<file path="config.mk">
export PLATFORM = ihp-sg13g2
export DESIGN_NAME = controlador_secded_flat
export DESIGN_NICKNAME = d
export VERILOG_FILES = /design/src/rtl/controlador_secded_if.sv /design/src/rtl/controlador_secded.sv /design/src/flat_wrapper.sv
export SDC_FILE = /design/constraint.sdc
export NUM_CORES = 1
export LEC_CHECK = 0
export ABC_AREA = 0
export BUFFER_PORTS_ARGS = -buffer_cell sg13g2_buf_1
export CORE_MARGIN = 17
export CORE_UTILIZATION = 47
export DETAILED_ROUTE_END_ITERATION = 16
export PLACE_DENSITY = 0.88
export SLEW_MARGIN = 25
export SYNTH_ARGS = -nofsm -noshare
export SYNTH_HDL_FRONTEND = slang
export SYNTH_SLANG_ARGS = --single-unit
</file>
<file path="constraint.sdc">
create_clock -name reloj -period 1.02 [get_ports reloj]
set_clock_uncertainty 0.15 [all_clocks]
set_input_delay 0.102 -clock reloj [delete_from_list [all_inputs] [get_ports reloj]]
set_output_delay 0.102 -clock reloj [all_outputs]
set_load 0.05 [all_outputs]
</file>
<file path="src/rtl/controlador_secded_if.sv">
// Request/response bundle between a client and the SECDED decode controller.
interface controlador_secded_if;
    logic       in_valid;
    logic       in_ready;
    logic [7:0] in_palabra;
    logic [3:0] in_p_error;
    logic       out_valid;
    logic       out_ready;
    logic [7:0] corregido;
    logic [3:0] data_out;
    logic [3:0] err_pos;
    logic       err_simple;
    logic       err_doble;

    modport master (
        output in_valid, in_palabra, in_p_error, out_ready,
        input  in_ready, out_valid, corregido, data_out, err_pos, err_simple, err_doble
    );

    modport slave (
        input  in_valid, in_palabra, in_p_error, out_ready,
        output in_ready, out_valid, corregido, data_out, err_pos, err_simple, err_doble
    );
endinterface

</file>
<file path="src/rtl/controlador_secded.sv">
// Sequences one Hamming(8,4) SECDED decode per request around an external combinational
// decoder, correcting single errors, flagging double errors and counting both.
module controlador_secded #(
    parameter int SETTLE_CYC = 1,
    parameter int CNT_W      = 8
) (
    input  logic             reloj,
    input  logic             reset,
    controlador_secded_if.slave bus,
    output logic [7:0]       dec_palabra,
    output logic [3:0]       dec_p_error,
    input  logic [7:0]       dec_recibido,
    input  logic             dec_s1,
    input  logic             dec_s2,
    input  logic             dec_s3,
    input  logic             dec_st,
    input  logic             clr_cnt,
    output logic [CNT_W-1:0] cnt_simple,
    output logic [CNT_W-1:0] cnt_doble,
    output logic             busy
);

    typedef enum logic [1:0] {IDLE, DRIVE, SAMPLE, DONE} estado_t;

    localparam logic [CNT_W-1:0] CNT_MAX = {CNT_W{1'b1}};

    estado_t    estado, estado_sig;
    logic [3:0] settle_cnt;
    logic [7:0] corregido_q;
    logic [3:0] err_pos_q;
    logic       err_simple_q;
    logic       err_doble_q;

    logic [2:0] syn;
    logic [2:0] flip_idx;
    logic [7:0] fix_word;
    logic [3:0] fix_pos;
    logic       fix_simple;
    logic       fix_doble;

    always_ff @(posedge reloj) begin
        if (reset) estado <= IDLE;
        else       estado <= estado_sig;
    end

    always_comb begin
        estado_sig = estado;
        case (estado)
            IDLE:   if (bus.in_valid) estado_sig = DRIVE;
            DRIVE:  if (settle_cnt == 4'd0) estado_sig = SAMPLE;
            SAMPLE: estado_sig = DONE;
            DONE:   if (bus.out_ready) estado_sig = IDLE;
            default: estado_sig = IDLE;
        endcase
    end

    always_comb begin
        bus.in_ready   = (estado == IDLE);
        bus.out_valid  = (estado == DONE);
        busy           = (estado != IDLE);
        bus.corregido  = corregido_q;
        bus.data_out   = {corregido_q[6], corregido_q[5], corregido_q[4], corregido_q[2]};
        bus.err_pos    = err_pos_q;
        bus.err_simple = err_simple_q;
        bus.err_doble  = err_doble_q;
    end

    // Syndrome 0 with bad overall parity wraps syn-1 to 7, i.e. the parity bit at position 8.
    always_comb begin
        syn        = {dec_s3, dec_s2, dec_s1};
        flip_idx   = syn - 3'd1;
        fix_word   = dec_recibido;
        fix_pos    = 4'd0;
        fix_simple = 1'b0;
        fix_doble  = 1'b0;
        if (dec_st) begin
            fix_word   = dec_recibido ^ (8'd1 << flip_idx);
            fix_pos    = (syn == 3'd0) ? 4'd8 : {1'b0, syn};
            fix_simple = 1'b1;
        end else if (syn != 3'd0) begin
            fix_doble = 1'b1;
        end
    end

    always_ff @(posedge reloj) begin
        if (reset) begin
            settle_cnt   <= 4'd0;
            dec_palabra  <= 8'd0;
            dec_p_error  <= 4'd0;
            corregido_q  <= 8'd0;
            err_pos_q    <= 4'd0;
            err_simple_q <= 1'b0;
            err_doble_q  <= 1'b0;
        end else begin
            case (estado)
                IDLE: if (bus.in_valid) begin
                    dec_palabra <= bus.in_palabra;
                    dec_p_error <= bus.in_p_error;
                    settle_cnt  <= 4'(SETTLE_CYC);
                end
                DRIVE: if (settle_cnt != 4'd0) settle_cnt <= settle_cnt - 4'd1;
                SAMPLE: begin
                    corregido_q  <= fix_word;
                    err_pos_q    <= fix_pos;
                    err_simple_q <= fix_simple;
                    err_doble_q  <= fix_doble;
                end
                default: ;
            endcase
        end
    end

    // A clear wins over an increment landing in the same cycle.
    always_ff @(posedge reloj) begin
        if (reset || clr_cnt) begin
            cnt_simple <= '0;
            cnt_doble  <= '0;
        end else if (estado == SAMPLE) begin
            if (fix_simple && cnt_simple != CNT_MAX) cnt_simple <= cnt_simple + 1'b1;
            if (fix_doble && cnt_doble != CNT_MAX)   cnt_doble  <= cnt_doble + 1'b1;
        end
    end

endmodule

</file>
<file path="src/flat_wrapper.sv">
// flat-port wrapper written by rule: the top's interface ports become plain ports
module controlador_secded_flat 
#(
    parameter int SETTLE_CYC = 1,
    parameter int CNT_W      = 8
)
  (reloj, reset, dec_palabra, dec_p_error, dec_recibido, dec_s1, dec_s2, dec_s3, dec_st, clr_cnt, cnt_simple, cnt_doble, busy, bus_in_valid, bus_in_palabra, bus_in_p_error, bus_out_ready, bus_in_ready, bus_out_valid, bus_corregido, bus_data_out, bus_err_pos, bus_err_simple, bus_err_doble);
  controlador_secded_if bus_i ();
  input  logic reloj;
  input  logic reset;
  output logic [7:0] dec_palabra;
  output logic [3:0] dec_p_error;
  input  logic [7:0] dec_recibido;
  input  logic dec_s1;
  input  logic dec_s2;
  input  logic dec_s3;
  input  logic dec_st;
  input  logic clr_cnt;
  output logic [CNT_W-1:0] cnt_simple;
  output logic [CNT_W-1:0] cnt_doble;
  output logic busy;
  input wire logic [$bits(bus_i.in_valid)-1:0] bus_in_valid;
  input wire logic [$bits(bus_i.in_palabra)-1:0] bus_in_palabra;
  input wire logic [$bits(bus_i.in_p_error)-1:0] bus_in_p_error;
  input wire logic [$bits(bus_i.out_ready)-1:0] bus_out_ready;
  output wire logic [$bits(bus_i.in_ready)-1:0] bus_in_ready;
  output wire logic [$bits(bus_i.out_valid)-1:0] bus_out_valid;
  output wire logic [$bits(bus_i.corregido)-1:0] bus_corregido;
  output wire logic [$bits(bus_i.data_out)-1:0] bus_data_out;
  output wire logic [$bits(bus_i.err_pos)-1:0] bus_err_pos;
  output wire logic [$bits(bus_i.err_simple)-1:0] bus_err_simple;
  output wire logic [$bits(bus_i.err_doble)-1:0] bus_err_doble;
  assign bus_i.in_valid = bus_in_valid;
  assign bus_i.in_palabra = bus_in_palabra;
  assign bus_i.in_p_error = bus_in_p_error;
  assign bus_i.out_ready = bus_out_ready;
  assign bus_in_ready = bus_i.in_ready;
  assign bus_out_valid = bus_i.out_valid;
  assign bus_corregido = bus_i.corregido;
  assign bus_data_out = bus_i.data_out;
  assign bus_err_pos = bus_i.err_pos;
  assign bus_err_simple = bus_i.err_simple;
  assign bus_err_doble = bus_i.err_doble;
  controlador_secded #(.SETTLE_CYC(SETTLE_CYC), .CNT_W(CNT_W)) u_core (.reloj(reloj), .reset(reset), .bus(bus_i), .dec_palabra(dec_palabra), .dec_p_error(dec_p_error), .dec_recibido(dec_recibido), .dec_s1(dec_s1), .dec_s2(dec_s2), .dec_s3(dec_s3), .dec_st(dec_st), .clr_cnt(clr_cnt), .cnt_simple(cnt_simple), .cnt_doble(cnt_doble), .busy(busy));
endmodule
</file>
# Yosys cells after proc, flatten, opt, wreduce, memory -nomap -nowiden
# Index checks and enable logic that the tools add are counted.
# Widths: inputs -> output; s select.
# op_classes
addsub,4
multipliers,0
div,0
order_cmp,0
eq_ne,9
n_shift,1
n_mux,13
n_bitwise,1
reduce_logical,15
# ops
operator,count
$add 8x1->8 const B,2
$mux 4,4
$ne 8x8->1 const B,2
$mux 8,1
$pmux 2 s4,1
$pmux 4 s2,1
$shl 1x3->8 const A,1
$xor 8x8->8,1
$mux 2,3
$reduce_and 2->1,3
$reduce_and 3->1,2
$eq 2x2->1 const B,2
$logic_not 4->1,1
$ne 2x1->1 const B,2
$ne 2x2->1 const B,2
$reduce_bool 2->1,2
$reduce_bool 4->1,1
$sub 4x1->4 const B,1
$logic_not 3->1,1
$mux 1,3
$reduce_bool 3->1,1
$sub 3x1->3 const B,1
$eq 2x1->1 const B,1
$logic_and 1x1->1,2
2 further kinds,2
# totals
regBits,48
latch_bits,0
ramBits,0
rom_bits,0
inputBits,29
output_inout_bits,49
n_memories,0

# Depth between registers and ports, before layout
# logic_depth
depth_word,5
mapped_depth,6
mapped_depth_nobuf,5

# Worst setup path after synthesis
# OpenSTA, ideal clock, no wires.
# synth_path
path_kind,register to register
startpoint,register u_core.estado[1]
endpoint,register u_core.dec_p_error[0]
arrival_time_ps,1108
path_slack_ps,-364
stages_incl_launch_ff,7
path_buffers,1
path_cell_list,dfrbpq_1 -> or2_1 -> inv_1 -> nand2_1 -> buf_1 -> nand2_1 -> a21oi_1
# synth_via
elab_chain_len,2
# synth_lines
element,line_no,text
"start, declared",controlador_secded.sv:27,"estado_t estado, estado_sig;"
"start signal, assigned",controlador_secded.sv:43,else estado <= estado_sig;
$logic_not 2->1,n/a,
net bus_in_ready,flat_wrapper.sv:26,output wire logic [$bits(bus_i.in_ready)-1:0] bus_in_ready;
$reduce_and 2->1 (no line),n/a,
"end signal, assigned",controlador_secded.sv:98,dec_p_error <= bus.in_p_error;
"end, declared",controlador_secded.sv:11,"output logic [3:0] dec_p_error,"
# The timed path passes the listed nets, and every way through them passes these cells.
# A chain may end at the register's enable or synchronous reset.

# Final worst setup path
# layout_path
startpoint,register u_core.estado[0]
endpoint,register u_core.cnt_doble[7]
# layout_via
elab_chain_len,2
# layout_lines
element,line_no,text
$eq 2x2->1,controlador_secded.sv:118,end else if (estado == SAMPLE) begin
$reduce_and 2->1 (no line),n/a,
"end signal, assigned",controlador_secded.sv:120,if (fix_doble && cnt_doble != CNT_MAX) cnt_doble <= cnt_doble + 1'b1;
"end, declared",controlador_secded.sv:19,"output logic [CNT_W-1:0] cnt_doble,"
# No other way between the ends.

==> summary.md <==
| Metric | Value |
|---|---|
| Die ar. | `0.0170 mm2` |
| GRT Util Overall | `0.0836` |
| TritonRoute pass-1 iters | `4` |
| Worst-path clk slew | `roughly 60 ps` |
| CP startpoint kind | `flip-flop` |
| Post-route setup slack | `-117 ps` |
| Metal3 WL | `4.12 mm` |
| Drt total wl | `approximately 12 mm` |
| Critical Path RT | `about 980 ps` |
| Max-fanout violation count | `0` |
| Hold wc startpoint | `reset` |
| Commonest non-fill, non-tap cells in the layout | `buf_1 (113), tiehi (48), dfrbpq_1 (29), a21oi_1 (26)` |
| Minimum clock period | `between 1000 and 1500 ps` |
| Die height | `approximately 130 um` |
| Metal4 WL | `1.14 mm` |
| # IOs | `between 70 and 80` |
| Pwr/cell area | `between 600 and 700 mW/mm2` |
| Synthesis-stage register bit count | `48` |
| Leakage | `slightly below 200 nW` |
| Post-route ant nets | `0` |
| Hold Path Cell Cnt | `4` |
| Max Slew Vio Count | `0` |
| DR top layer | `Metal5` |
| YS warnings | `1` |
| ANT cells | `0` |
| Num CTS Buffers | `9` |
| Slack of the worst reg-to-reg path | `-120 ps` |
| Syn Std Cell Area | `0.00438 mm2` |
| Port Buffers | `77` |
| Cells after Synth | `about 270` |
| Yosys cell types | `29` |
| Total core area | `between 0.009 and 0.01 mm2` |
| Status | `finished, violations left` |
| Metal2 WL | `7.17 mm` |
| Number of global-route vias before repair | `2554` |
| Peak supply drop | `0.00466 V` |
| H-tree depth | `3` |
| Critical R2R Launch | `u_core.estado[0]` |
| CP cell instances | `nand2b_2 > nor4_2 > buf_2 > buf_1 > nand3_1 > a21oi_1` |
| Slowest stage delay, CP | `around 210 ps` |
| FP Rows | `25` |
| Wire per inst | `25.5 um` |
| Final #Nets | `between 500 and 600` |
| Clk buf depth | `2` |
| Via count | `2875` |
| Die width | `about 130 um` |
| Share of post-route cells with drive strength above 1 | `0.268` |
| Hold crit path type | `input pin to flip-flop` |
| Starting Density | `0.483` |
| Critical path type | `flip-flop to flip-flop` |
| Worst skew pair latency | `around 230 ps` |
| Final setup viols | `32` |
| Critical path startpoint | `u_core.estado[0]` |
| Pin count of the biggest net entering global routing | `9` |
| Violated checks | `negative setup slack` |
| FMAX | `roughly 900 MHz` |
| Slowest CP cell | `dfrbpq_2` |
| CTS sink cnt | `48` |
| TAP cells | `0` |
| First-pass GRT wire length | `between 15 and 20 mm` |
| Grt ovf | `0` |
| Setup WS pre-CTS | `-121 ps` |
| Max_cap viols | `0` |
| Initial antenna violation count | `0` |
| Final core utilization | `0.755` |
| Data arrival time of the critical path | `about 1100 ps` |
| Max transition margin | `0.895` |
| Final hold viol count | `0` |
| RSZ-0062 raised after global routing | `true` |
| CTS tree | `done` |
| Area of the multi-input gates | `about 0.0021 mm2` |
| FILL cells | `370` |
| Detailed Place HPWL | `~7.4 mm` |
| Synthesized area per cell | `about 16 um2` |
| Drt drc | `0` |
| Worst slew pin tran | `around 260 ps` |
| Crit-path max FO | `7` |
| Clk root buf | `buf_4` |
| Critical Path End Type | `flip-flop` |
| GP Congestion | `~0.50` |
| Tcrit/Tclk final | `1.11` |
| FF/Latch Area | `approximately 0.0024 mm2` |
| Min-Delay Endpoint | `u_core.cnt_simple[2]` |
| Reg2Reg Depth | `6` |
| Vias per Instance | `5.89` |
| Sequential cell area fraction in the yosys report | `0.536` |
| Area growth, synth to finish | `56.3%` |
| Reg2reg end | `u_core.cnt_doble[7]` |
| Drt initial violations | `between 200 and 300` |
| Commonest non-fill, non-tap cell in the layout | `buf_1` |
==> power by group <==
part / switching [mW] / internal [mW]
Sequential: 0.0509 / 2.68
Clock: 0.448 / 0.402
Combinational: 0.561 / 0.382
Total: 1.06 / 3.46
==> through the flow <==
stage / hold slack (ps) / power [mW] / TNS, ps / cells / instance area, um2
floorplan: 57.8 / 3.24 / -869 / 318 / 4840
global placement: 123 / 3.46 / -146 / 429 / 5730
detailed placement: 127 / 3.47 / -605 / 429 / 5730
CTS: 18.4 / 4.36 / -712 / 476 / 6460
global route: 59.0 / 4.67 / -4240 / 488 / 6850
finish: 58.5 / 4.52 / -2540 / 488 / 6850
==> what timing repair did <==
item                       in CTS  in global routing
setup endpoints to repair      36                 52
resized for setup              30                 55
setup buffers                   9                 12
hold buffers                   22                  0
pin swaps                      20                 35
hold endpoints to repair       24                  0
==> final cells by class <==
class                      instances  share of cell area
sequential                        48               0.348
inverter                          14              0.0119
tie                               48              0.0508
timing repair buffer             171               0.258
multi-input combinational        191               0.304
clock buffer                      16              0.0265
==> registers in the layout (all words and copies together) (netlist names) <==
register,flops
u_core.bus.err_simple,1
u_core.estado,2
u_core.cnt_doble,8
u_core.dec_p_error,4
u_core.bus.corregido,8
u_core.bus.err_doble,1
u_core.cnt_simple,8
u_core.bus.err_pos,4
u_core.settle_cnt,4
u_core.dec_palabra,8
==> kinds of logic after synthesis <==
| kind of cell | share of synthesized area |
|---|---|
| AND/OR/NAND/NOR | 0.249 |
| AO/OA/AOI/OAI | 0.125 |
| flip-flops | 0.536 |
| buffers and inverters | 0.0497 |
| XOR/XNOR | 0.0265 |
| multiplexers | 0.0124 |
| other | 0.00166 |
==> worst max-delay path, delay by kind of cell (launching register included) <==
family / cells / cell delay [ps]
compound gates: 1 / 80
buf+inv: 2 / 220
flops: 1 / 210
simple gates: 3 / 360
==> routing by layer <==
metal / global-route usage / vias up
Metal1: - / 1355
Metal2: 0.253 / 1326
Metal3: 0.102 / 192
Metal4: 0 / 2
Metal5: 0 / -
==> Yosys cell counts (all sizes together) <==
cell type	n	area, um2
nand3	8	72.6
nor3	20	181
a221oi	2	29.0
and3	2	25.4
o21ai	16	145
buf	17	142
or2	4	36.3
or3	2	25.4
nand3b	1	12.7
nand4	7	76.2
tiehi	1	7.26
xor2	3	43.5
dfrbpq	48	2350
nor4	4	54.4
inv	14	76.2
mux2	3	54.4
and2	6	54.4
a21oi	41	372
xnor2	5	72.6
nand2	39	283
nor2	15	112
nand2b	4	41.7
nor2b	3	27.2
and4	6	87.1
==> worst max-delay path by stage <==
stage / to / cells after the start
2_1_floorplan: u_core.cnt_doble[6] / 4
3_3_place_gp: u_core.cnt_doble[1] / 5
3_5_place_dp: u_core.cnt_doble[5] / 5
6_report: u_core.cnt_doble[7] / 6
4_1_cts: u_core.cnt_doble[7] / 6
5_1_grt: u_core.cnt_simple[2] / 6
Note: power is estimated with default switching activity, not from simulation.
